===== src/rtl/alu_writeback.sv =====
// Writeback stage behind the 16-bit ALU: in-order result FIFO, register-file commit,
// architectural HI/LO, MFHI/MFLO service, divide-by-zero saturation and sticky error flag.
module alu_writeback #(
    parameter int DATA_W = 16,
    parameter int ADDR_W = 3,
    parameter int DEPTH  = 2
) (
    input  logic              clk,
    input  logic              rst,
    input  logic              in_valid,
    output logic              in_ready,
    input  logic [2:0]        in_op,
    input  logic [ADDR_W-1:0] in_rd,
    input  logic [DATA_W-1:0] in_out,
    input  logic [DATA_W-1:0] in_hi,
    input  logic [DATA_W-1:0] in_lo,
    input  logic              in_div0,
    input  logic              rf_ready,
    output logic              rf_we,
    output logic [ADDR_W-1:0] rf_waddr,
    output logic [DATA_W-1:0] rf_wdata,
    output logic [DATA_W-1:0] hi_q,
    output logic [DATA_W-1:0] lo_q,
    output logic              zero_flag,
    output logic              div0_err,
    input  logic              clr_err
);

    localparam int PW = $clog2(DEPTH);

    localparam logic [2:0] OP_MUL  = 3'b010;
    localparam logic [2:0] OP_DIV  = 3'b011;
    localparam logic [2:0] OP_MFHI = 3'b110;
    localparam logic [2:0] OP_MFLO = 3'b111;

    typedef struct packed {
        logic [2:0]        op;
        logic [ADDR_W-1:0] rd;
        logic [DATA_W-1:0] data;
        logic [DATA_W-1:0] hi;
        logic [DATA_W-1:0] lo;
    } entry_t;

    entry_t            mem [DEPTH];
    entry_t            in_entry;
    entry_t            head;
    logic [PW:0]       wr_ptr;
    logic [PW:0]       rd_ptr;
    logic              full;
    logic              empty;
    logic              push;
    logic              pop;
    logic              head_mul;
    logic              div0_push;
    logic [DATA_W-1:0] commit_data;

    // Same index with opposite wrap bits means every slot is occupied.
    assign full  = (wr_ptr[PW-1:0] == rd_ptr[PW-1:0]) && (wr_ptr[PW] != rd_ptr[PW]);
    assign empty = (wr_ptr == rd_ptr);

    assign in_ready  = !full;
    assign push      = in_valid && !full;
    assign head      = mem[rd_ptr[PW-1:0]];
    assign head_mul  = (head.op == OP_MUL);
    assign pop       = !empty && (head_mul || rf_ready);
    assign div0_push = push && (in_op == OP_DIV) && in_div0;

    always_comb begin
        in_entry.op   = in_op;
        in_entry.rd   = in_rd;
        in_entry.data = div0_push ? {DATA_W{1'b1}} : in_out;
        in_entry.hi   = in_hi;
        in_entry.lo   = in_lo;
    end

    // MFHI/MFLO read the architectural registers at commit time, so any older MUL
    // has already landed because commits are strictly in order.
    always_comb begin
        case (head.op)
            OP_MFHI: commit_data = hi_q;
            OP_MFLO: commit_data = lo_q;
            default: commit_data = head.data;
        endcase
    end

    always_ff @(posedge clk) begin
        if (push) mem[wr_ptr[PW-1:0]] <= in_entry;
    end

    always_ff @(posedge clk) begin
        if (rst) begin
            wr_ptr <= '0;
            rd_ptr <= '0;
        end else begin
            if (push) wr_ptr <= wr_ptr + 1'b1;
            if (pop)  rd_ptr <= rd_ptr + 1'b1;
        end
    end

    always_ff @(posedge clk) begin
        if (rst) begin
            rf_we     <= 1'b0;
            rf_waddr  <= '0;
            rf_wdata  <= '0;
            hi_q      <= '0;
            lo_q      <= '0;
            zero_flag <= 1'b0;
        end else begin
            rf_we <= pop && !head_mul;
            if (pop) begin
                if (head_mul) begin
                    hi_q      <= head.hi;
                    lo_q      <= head.lo;
                    zero_flag <= ({head.hi, head.lo} == '0);
                end else begin
                    rf_waddr  <= head.rd;
                    rf_wdata  <= commit_data;
                    zero_flag <= (commit_data == '0);
                end
            end
        end
    end

    always_ff @(posedge clk) begin
        if (rst)            div0_err <= 1'b0;
        else if (div0_push) div0_err <= 1'b1;
        else if (clr_err)   div0_err <= 1'b0;
    end

endmodule


===== config.mk =====
export PLATFORM = asap7
export DESIGN_NAME = alu_writeback
export DESIGN_NICKNAME = d
export VERILOG_FILES = /design/src/rtl/alu_writeback.sv
export SDC_FILE = /design/constraint.sdc
export NUM_CORES = 1
export LEC_CHECK = 0
export ABC_AREA = 1
export BUFFER_PORTS_ARGS = -buffer_cell BUFx2_ASAP7_75t_R
export CAP_MARGIN = 20
export CORE_UTILIZATION = 48
export CORNER = BC
export DETAILED_ROUTE_END_ITERATION = 8
export GPL_TIMING_DRIVEN = 0
export PLACE_DENSITY = 0.78
export SYNTH_ARGS = -nofsm -noshare
export SYNTH_HDL_FRONTEND = slang
export SYNTH_SLANG_ARGS = --single-unit

===== constraint.sdc =====
# times in ps, capacitances in fF
create_clock -name clk -period 310 [get_ports clk]
set_input_delay 0 -clock clk [delete_from_list [all_inputs] [get_ports clk]]
set_output_delay 0 -clock clk [all_outputs]
set_load 1 [all_outputs]

Yosys cells after proc, flatten, opt, wreduce, memory -nomap -nowiden
Memory sizes are Yosys's and may differ from the RTL's. A register that Yosys moved wholly into a read port is not among the register bits.
Cells that the tools add are included.
{"block": "word_totals", "register_bits": 58, "ramBits": 108, "in_bits": 60, "output_inout_bits": 55, "word_cells": 44, "mem_count": 1}
{"name": "mem", "depth": 2, "word_bits": 54, "read_ports": 1, "rd_clocked_by_memory_dff": 1, "write_ports": 1, "line": "44", "text": "entry_t mem [DEPTH];"}
{"block": "op_classes", "add_sub_neg": 2, "n_eq_ne": 7, "muxes": 9, "bitwise_logic": 1, "reduce_logical": 15}
{"op": "$logic_not 32->1", "count": 1}
{"op": "$pmux 16 s2", "count": 1}
{"op": "$logic_not 16->1", "count": 1}
{"op": "$mux 16", "count": 1}
{"op": "$mux 1", "count": 7}
{"op": "$eq 3x2->1 const B", "count": 2}
{"op": "$eq 3x3->1 const B", "count": 2}
{"op": "$logic_and 1x1->1", "count": 6}
{"op": "$add 2x1->2 const B", "count": 2}
{"op": "$reduce_and 2->1", "count": 2}
{"op": "$logic_not 1->1", "count": 3}
{"op": "$eq 2x2->1", "count": 1}
{"op": "$reduce_bool 2->1", "count": 1}
{"op": "$eq 1x1->1", "count": 1}
{"op": "$logic_or 1x1->1", "count": 1}
{"op": "$ne 1x1->1", "count": 1}
{"op": "$not 1->1", "count": 1}

Longest topological paths before layout
Gate-level depths: netlist of the first run.
{"block": "depth", "word_depth": 7, "ltp_mapped": 13, "mapped_depth_nobuf": 12}

Least setup slack after synthesis of the first run
Ideal clock, no wire load.
{"block": "synth_path", "path_kind": "reg2reg", "from": "reg (tool-made name)", "to": "reg rd_ptr[1]", "setup_ps": 15.0, "arrival_time_ps": 212.9, "required_ps": 295.0, "slack_ps": 82.1, "stages_incl_launch_ff": 13, "path_buffers": 1, "synth_period_minus_slack_ps": 227.9, "cell_sequence": "DFFHQNx1 INVx3 BUFx12f NAND2x2 NAND2x2 NAND2x2 NOR2x2 AND2x4 NOR2x2 NOR2x2 NAND2x1 AND2x2 OA21x2"}
{"item": "to (signal assigned)", "line": "96", "text": "if (pop) rd_ptr <= rd_ptr + 1'b1;"}
{"item": "to (decl)", "line": "48", "text": "logic [PW:0] rd_ptr;"}

==> reports/results.txt, run 1 <==
Startpoint Class = register
DPL Wire Length = 1940 µm
total wire length = 3010 µm
hold path startpoint = rst
status = finished clean
cts bufs inserted = 17
busiest grt layer = M2
largest net degree at the start of global routing = 17
Yosys top cell area share = 43.3%
sum of routed wire segments on M2 = 1080 µm
Syn-to-layout area delta = 37.6%
first-pass GRT wire length = 4380 µm
Die H = 17.3 µm
Clk Latency, worst-skew pair = 64 ps
most common cell in the synthesized netlist = AO21x1
drt drc = 0
total number of vias = 9722
Commonest cells post-synth = AO21x1 (185), DFFHQNx1 (167), NOR2x1 (113)
# port buffers = 114
DRT Pass-1 Iters = 4
Initial DRC Count = 187
Post-Syn Area = 112 µm²
Syn Nets = 951
Final ANT Viol Nets = 0
Cell Rows = 56
core area = 230 µm²
routed wl M3 = 1530 µm
final setup TNS = 0 ps
Worst setup EP type = register
CTS Buffer Depth = 2
GR Util All Layers = 11.6%
Die Span X = 17.3 µm
max_cap viols = 0
ys async rst share = 0%
synth unique cells = 31
ant diodes = 0
clock-pin slew on the worst setup and hold paths = 13 ps
fin crit share = 83.1%
top post-synthesis cells by area = DFFHQNx1 (43%), AO21x1 (14%), NOR2x1 (8.8%)
post-layout util = 67.2%
pwr dens = 31600 nW/µm²
GR Overflow Total = 0
CP Max Fanout = 10
Worst Max-Slew Pin Slew = 57.6 ps
Max Transition Viols Final = 0
M4 GRT Util = 2.47%
root buffer cell = BUFx4
share of layout cells above drive strength 1 = 48.4%
Global Route M3 Usage = 25.1%
syn avg cell area = 0.126 µm²
arrival time of the worst setup path = 311 ps
clock skew = 4.74 ps
M2 Usage GRT = 25.7%
Initial Util = 48.8%
Tmin final = 258 ps
per-cell routed wire length = 2.03 µm
post-synthesis sequential area ratio = 43.3%
CTS tree = built
Final Wtd Congestion = 0.575
Largest stage delay, worst path = 57 ps
gate count of the mapped netlist = 891
Fmax = 3880 MHz
post-CTS setup buffer count = 0
final number of setup-violating endpoints = 0
HP Class = in -> reg
Yosys reg bits = 167
cell taking the most area after synthesis = DFFHQNx1
critical path required time = 363 ps
Boundary Pins = 115
Lkg Pwr = 93.6 nW
routed wl M4 = 307 µm
nets = 1417
Crit Path Class = reg -> reg
die area = 299 µm²
vias in the first global route = 8742
H-tree levels = 4
clk sinks = 167
Worst VDD drop = 8.65 mV
Synth Warn # = 1
CP max stage cell = DFFHQNx1
max_slew headroom = 82.0%
Via density = 6.56
main flop type after synthesis = DFFHQNx1
Post-CTS Resized = 0
critical-path cell list = INVx3 -> BUFx12f -> BUFx2 -> BUFx2 -> AO21x1 -> AND4x1 -> AND3x1 -> AOI21x1 -> AOI21x1
Fin. Hold Viols = 0
CTS Hold Bufs = 232
RSZ-0062 raised after global routing = false
-- flip-flops by register name, summed over array words and instances (netlist names), named ones only --
name and cells:
wr_ptr 2, rf_we 1, div0_err 1, lo_q 16, hi_q 16, rd_ptr 2
mem 108, rf_waddr 3, rf_wdata 16, zero_flag 1
-- routing by layer --
layer,part of all wire [%],up-vias
M1,-,3817
M2,36,5129
M3,51,676
M4,10,100
M5,3.1,0
M6,0,0
M7,0,-
-- through the flow --
stage | power, mW | std cells | setup slack [ps] | cell area (µm²) | hold WS [ps]
after CTS | 4.78 | 1381 | 58.9 | 147 | -40.5
after global placement | 3.85 | 1117 | 56.2 | 124 | 16.5
final | 4.89 | 1482 | 52.5 | 155 | 1.22
after detailed placement | 3.87 | 1117 | 56.9 | 124 | 16.7
after global routing | 5.01 | 1482 | 48.4 | 155 | -0.473
after floorplan | 3.49 | 891 | 82.1 | 112 | 3.58
-- path summary, 6_finish.rpt --
check              endpoint  slack, ps  cells past startpoint
hold reg to reg     lo_q[3]         36                      1
setup reg to reg  zero_flag         52                      9
hold / removal     lo_q[10]          1                      6
setup / recovery  zero_flag         52                      9
-- cell type report --
| cell class | count | area, µm² |
|---|---|---|
| multi-input cells | 568 | 54.7 |
| fillers | 1119 | 75.6 |
| repair buffers | 447 | 32.6 |
| plain buffers | 52 | 4.40 |
| well taps | 112 | 3.27 |
| clock inverters | 11 | 1.97 |
| flip-flops and latches | 167 | 48.7 |
| clock buffers | 21 | 4.48 |
| inverters | 104 | 4.62 |
-- power by group --
group          leakage, nW  switching (mW)  internal, mW
clock                 5.25           0.361         0.435
sequential            26.5           0.259          1.47
combinational         61.8            1.24          1.13
total                 93.6            1.86          3.04
-- cells by family (layout without fill, tap and decap cells) --
kind of cell           Yosys count  in the layout  share of synthesized area [%]
AO/OA/AOI/OAI                  315            315                           27.2
AND/OR/NAND/NOR                251            251                           21.2
flip-flops                     167            167                           43.3
buffers and inverters          156            635                           8.03
XOR/XNOR                         2              2                          0.285
-- layout by cell type (no fill, tap or decap), types with 2 or more instances in the layout --
| master | instances |
|---|---|
| BUFx2 | 481 |
| AO21x1 | 185 |
| DFFHQNx1 | 167 |
| NOR2x1 | 113 |
| INVx1 | 100 |
| OA21x2 | 62 |
| NAND2x1 | 54 |
| AOI21x1 | 54 |
| AND2x2 | 40 |
| BUFx10 | 16 |
| NAND2x2 | 12 |
| BUFx3 | 12 |
| AND3x1 | 9 |
| OAI21x1 | 9 |
| BUFx4f | 6 |
| AND4x1 | 5 |
| NOR2x2 | 4 |
| INVx3 | 3 |
| INVx2 | 3 |
| OR5x1 | 3 |
| OA211x2 | 3 |
| NOR3x1 | 3 |
| NAND3x1 | 3 |
| INVx5 | 3 |
| CKINVDCx5p33 | 3 |
| XNOR2x2 | 2 |
| AND2x4 | 2 |
| INVx6 | 2 |
| BUFx24 | 2 |
-- worst max-delay path, delay by kind of cell, from the launching register on --
family,cells,cell delay (ps)
AOI/OAI and AO/OA,3,42
and+or+nand+nor,2,44
DFF,1,57
buffers and inverters,4,95
Note: power is estimated with default switching activity, not from simulation.
==> run 2, diff against run 1 <==
Settings changed: PLACE_DENSITY 0.78 to 0.8.
Clock period 310 ps to 230 ps, I/O delays scaled along.
==> run 2 against run 1 <==
Effect of this change: the run now ends with setup timing unresolved; core utilization fell by 1.1 points; non-clock buffer count fell by 30; clock power rose by 30%; clock-buffer cell count did not move; routed wire length fell by 6.4%; die area did not move; clock skew rose by 0.98 ps; maximum frequency rose by 9.9%; critical path type unchanged; largest cell class unchanged; largest power group unchanged.
==> reports/results.txt, run 2 (synthesis results as in run 1) <==
Worst VDD drop = 12.0 mV (+38%)
share of layout cells above drive strength 1 = 47.5% (-0.86 points)
arrival time of the worst setup path = 288 ps (-23 ps)
routed wl M4 = 268 µm (-13%)
final worst slack = -4.36 ps (-56.9 ps)
cts bufs inserted = 17 (unchanged)
Final Wtd Congestion = 0.562 (-2.2%)
nets = 1387 (-2.1%)
Fmax = 4270 MHz (+9.9%)
total wire length = 2820 µm (-6.4%)
DP Area = 124 µm² (unchanged)
total number of vias = 9343 (-3.9%)
sequential cell area = 48.7 µm² (about the same)
power share of the clock group = 15.8% (-0.5 points)
Boundary Pins = 115 (unchanged)
R2R setup slack = -4 ps (-57 ps)
DRT Pass-1 Iters = 4 (unchanged)
post-route cell area = 152 µm² (-1.6%)
Die H = 17.3 µm (unchanged)
CTS Buffer Depth = 2 (unchanged)
H-tree levels = 4 (unchanged)
ant diodes = 0 (unchanged)
Via density = 6.43 (-1.9%)
max_cap viols = 0 (unchanged)
sw frac = 37.7% (-0.23 points)
routed wl M3 = 1410 µm (-7.5%)
area of the multi-input gates = 54.8 µm² (+0.27%)
Fillers = 1104 (-1.3%)
CP Max Fanout = 7 (-3)
Comb pwr share = 48.4% (about the same)
Cell Rows = 56 (unchanged)
fin crit share = 102% (+19 points)
failing checks = setup timing
FF-to-FF End = zero_flag
clk sinks = 167 (unchanged)
Crit Path Class = reg -> reg
Syn-to-layout area delta = 35.4%
GR Util All Layers = 11.3% (-0.36 points)
# port buffers = 114 (unchanged)
Startpoint Class = register
clock-pin slew on the worst setup and hold paths = 13 ps (about the same)
commonest non-fill, non-tap cell in the layout = BUFx2
DPL Wire Length = 1970 µm (+1.7%)
Worst setup EP type = register
Clk Latency, worst-skew pair = 65 ps (about the same)
Psw = 2.45 mW (+32%)
Power Internal = 4.05 mW (+33%)
GR Overflow Total = 0 (unchanged)
root buffer cell = BUFx4
CTS tree = built
Initial Util = 48.8% (unchanged)
Max Transition Viols Final = 0 (unchanged)
drt drc = 0 (unchanged)
Reg2Reg Depth = 12 (+3)
sum of routed wire segments on M2 = 1060 µm (-2.2%)
Setup crit end = zero_flag
first-pass GRT wire length = 4280 µm (-2.3%)
PnR Total Power = 6.51 mW (+33%)
max FFs per register = 108 (unchanged)
per-cell routed wire length = 1.94 µm (-4.4%)
Worst Max-Slew Pin Slew = 55.4 ps (-2.13 ps)
most frequent cells in the layout = BUFx2 (433), AO21x1 (185), DFFHQNx1 (166)
sequential power share = 35.8% (+0.4 points)
Initial DRC Count = 156 (-17%)
core area = 230 µm² (unchanged)
largest net degree at the start of global routing = 17 (unchanged)
die area = 299 µm² (unchanged)
critical path required time = 283 ps (-80 ps)
final number of setup-violating endpoints = 1 (+1)
Lkg Pwr = 93.2 nW (-0.38%)
status = complete, but fails checks
Fin. Hold Viols = 0 (unchanged)
RSZ-0062 raised after global routing = true
clock skew = 5.71 ps (+0.976 ps)
Tmin final = 234 ps (-23.1 ps)
Die Span X = 17.3 µm (unchanged)
HP Class = in -> reg
max_slew headroom = 82.7% (+0.66 points)
Final ANT Viol Nets = 0 (unchanged)
pwr dens = 42700 nW/µm² (+35%)
vias in the first global route = 8606 (-1.6%)
==> run 2: per-stage QoR <==
step	utilization [%]	setup slack [ps]	instances	setup TNS (ps)	hold slack [ps]
finish	66.1	-4.36	1452	-4.36	2.56
CTS	63.7	1.40	1384	0	-36.4
detailed placement	53.8	-20.6	1117	-535	16.8
global placement	53.8	-21.3	1117	-529	16.5
global route	66.1	-10.8	1452	-12.6	0.597
floorplan	-	2.10	891	0	3.58
==> run 2: power by group through the flow <==
stage / logic (mW) / clock network, mW / registers [mW]
4_1_cts: 3.00 / 1.03 / 2.33
2_1_floorplan: 2.38 / 0 / 2.33
5_1_grt: 3.27 / 1.06 / 2.35
3_5_place_dp: 2.85 / 0 / 2.37
6_report: 3.15 / 1.03 / 2.33
3_3_place_gp: 2.82 / 0 / 2.36
==> run 2: layer usage <==
layer / vias up / track usage [%] / share of wire (%)
M5: 0 / 2.80 / 2.8
M4: 82 / 2.53 / 9.5
M3: 580 / 23.8 / 50
M1: 3755 / - / -
M6: 0 / 0 / 0
M2: 4926 / 25.6 / 37
M7: - / 0 / 0
==> run 2: how the worst min path moves through the flow <==
| stage | from | to | slack (ps) | depth (start not counted) |
|---|---|---|---|---|
| floorplan | in_lo[0] | mem[0][0] | 4 | 1 |
| global placement | in_lo[1] | mem[1][1] | 16 | 2 |
| detailed placement | in_hi[11] | mem[1][27] | 17 | 2 |
| CTS | in_out[14] | mem[1][46] | -36 | 3 |
| global route | in_out[0] | mem[0][32] | 0.6 | 6 |
| finish | in_out[0] | mem[0][32] | 3 | 6 |
==> run 2: repair_timing <==
item                                    CTS  global route
hold buffers                            231            60
hold endpoints to repair                139            31
resized for setup                         5            14
endpoints found under the setup margin   43            37
pin swaps                                 2             6
setup buffers                             4             8
gates cloned                              0             1
==> run 2: area by class of cell <==
cell class	count	share of cell area, %
Multi-Input combinational cell	568	36.0
Sequential cell	167	32.0
Timing Repair Buffer	418	20.2
Inverter	104	3.06
Buffer	51	3.01
Clock buffer	21	2.88
Tap cell	112	2.15
Clock inverter	11	0.680
==> run 2: worst max-delay path, stage by stage (launching register included) <==
cell	delay (ps)
DFFHQNx2	51
INVx3	12
BUFx12f	16
NAND2x2	8
NAND2x2	19
NOR3x2	20
BUFx4f	21
NAND2x1	9
AND3x1	24
NAND2x1	9
NOR2x1	10
NAND3x1	9
AOI21x1	9
==> run 3, diff against run 2 <==
Settings changed: CORE_UTILIZATION 48 to 53, PLACE_DENSITY 0.8 to 0.87.
==> run 3 against run 2 <==
Effect of this change: the run ends with hold timing, setup timing unresolved; clock power barely moved; worst setup slack got worse by 5.3 ps; cell count rose by 0.62%; critical path type unchanged; register-to-register slack got worse by 5 ps; critical endpoint unchanged.
==> reports/results.txt, run 3 (synthesis results as in run 1) <==
RSZ-0062 raised after global routing = true
max_cap viols = 0 (unchanged)
CTS Buffer Depth = 2 (unchanged)
status = complete, but fails checks
post-route cell area = 156 µm² (+2.2%)
CTS tree = built
Fmax = 4170 MHz (-2.2%)
# port buffers = 114 (unchanged)
DPL Wire Length = 1940 µm (-1.6%)
post-layout util = 74.8% (+8.7 points)
routed wl M3 = 1640 µm (+16%)
sum of routed wire segments on M2 = 1010 µm (-4.5%)
DRT Pass-1 Iters = 4 (unchanged)
Via density = 6.87 (+6.8%)
Largest stage delay, worst path = 52 ps (about the same)
clock-pin slew on the worst setup and hold paths = 16 ps (+3 ps)
arrival time of the worst setup path = 294 ps (+7 ps)
first-pass GRT wire length = 4450 µm (+4.1%)
largest net degree at the start of global routing = 19 (+2)
Die Span X = 16.6 µm (-4.3%)
Startpoint Class = register
fin crit share = 104% (+2.3 points)
die area = 274 µm² (-8.4%)
commonest non-fill, non-tap cell in the layout = BUFx2
pwr dens = 43400 nW/µm² (+1.6%)
Cell Rows = 53 (-5.4%)
per-cell routed wire length = 2.18 µm (+12%)
Crit Path Class = reg -> reg
clock skew = 4.27 ps (-1.45 ps)
final setup TNS = -11.5 ps (-7.16 ps)
Boundary Pins = 115 (unchanged)
Fin. Hold Viols = 1 (+1)
final worst slack = -9.71 ps (-5.35 ps)
Initial Util = 54.1% (+5.3 points)
H-tree levels = 4 (unchanged)
CP Max Fanout = 6 (-1)
root buffer cell = BUFx4
core area = 208 µm² (-9.7%)
clk sinks = 167 (unchanged)
GR Overflow Total = 0 (unchanged)
Final Wtd Congestion = 0.584 (+3.9%)
final number of setup-violating endpoints = 5 (+4)
Die H = 16.6 µm (-4.3%)
Lkg Pwr = 96.6 nW (+3.7%)
failing checks = hold timing, setup timing
routed wl M4 = 418 µm (+56%)
Initial DRC Count = 173 (+11%)
share of layout cells above drive strength 1 = 48.3% (+0.73 points)
drt drc = 0 (unchanged)
hold path startpoint = in_out[4]
GR Util All Layers = 12.7% (+1.4 points)
Clk Latency, worst-skew pair = 65 ps (about the same)
max_slew headroom = 82.8% (+0.12 points)
CP bufs+invs = 3 (unchanged)
Worst Max-Slew Pin Slew = 55.0 ps (-0.387 ps)
DP Area = 124 µm² (-0.14%)
max FFs per register = 108 (unchanged)
cts bufs inserted = 17 (unchanged)
Final ANT Viol Nets = 0 (unchanged)
critical-path cell list = BUFx3 -> BUFx6f -> NAND2x2 -> NAND2x2 -> BUFx3 -> NAND3x1 -> NOR2x1 -> NOR2x1 -> NAND2x1 -> NOR3x1 -> NAND3x1 -> AOI21x1
CP max stage cell = DFFHQNx2
Syn-to-layout area delta = 38.4%
total number of vias = 10.0k (+7.5%)
crit-path leading delay family = simple AND/OR/NAND/NOR gates
Worst VDD drop = 13.3 mV (+11%)
HP Class = in -> reg
most frequent cells in the layout = BUFx2 (428), AO21x1 (185), DFFHQNx1 (166)
ant diodes = 0 (unchanged)
Hold WS = -0.472 ps (-3.03 ps)
critical path required time = 284 ps (about the same)
Tmin final = 240 ps (+5.35 ps)
total wire length = 3180 µm (+13%)
Worst setup EP type = register
nets = 1402 (+1.1%)
Max Transition Viols Final = 0 (unchanged)
vias in the first global route = 8813 (+2.4%)
## run 3: cell count changes in the layout (fill, tap and decap cells not counted), sizes merged
cell	previous run	this run
CKINVDC	0	7
INV	115	111
BUF	490	502
## run 3: power by group
part | internal, mW | switching (mW) | total [mW]
Sequential | 1.98 | 0.362 | 2.35
Combinational | 1.61 | 1.73 | 3.35
Clock | 0.532 | 0.531 | 1.06
## run 3: cell type report
| cell class | count | area [µm²] |
|---|---|---|
| buffer | 52 | 5.13 |
| multi-input combinational | 568 | 54.8 |
| clock inverter | 14 | 3.13 |
| inverter | 104 | 4.64 |
| sequential | 167 | 48.7 |
| clock buffer | 18 | 3.81 |
| fill | 784 | 52.3 |
| timing repair buffer | 432 | 32.3 |
| tap | 106 | 3.09 |
## run 3: per-layer routing
metal  track usage, %  up-vias  part of all wire [%]
M1                  -     3786                     -
M4               3.08      127                    13
M2               27.8     5246                    32
M5               3.44        2                   3.5
M7                  0        -                     0
M3               27.0      883                    52
M6                  0        0                 0.063
## run 3: through the flow
stage               total power [mW]  cells  hold slack [ps]  worst slack, ps
floorplan                       4.71    891             3.58             2.10
global placement                5.17   1111             16.5            -20.6
detailed placement              5.21   1111             16.7            -20.9
CTS                             6.38   1375            -37.0            0.457
global route                    6.89   1461           0.0982            -11.8
finish                          6.75   1461           -0.472            -9.71
## run 3: worst reg2reg max path: stages (launching register included)
cell	delay [ps]
DFFHQNx2	52
BUFx3	20
BUFx6f	14
NAND2x2	11
NAND2x2	13
BUFx3	17
NAND3x1	29
NOR2x1	16
NOR2x1	15
NAND2x1	11
NOR3x1	13
NAND3x1	10
AOI21x1	10
## run 3: final timing paths
kind	to	slack (ps)	cells past startpoint
hold reg to reg	hi_q[6]	36	1
hold / removal	mem[1][36]	-0.5	6
setup reg to reg	zero_flag	-10	12
setup / recovery	zero_flag	-10	12
## run 3: what timing repair did
item	in CTS	in global routing
pin swaps	2	13
hold buffers	230	56
cloned	0	0
endpoints found under the setup margin	40	41
setup buffers	2	30
endpoints found under the hold margin	139	30
gates resized for setup	9	18
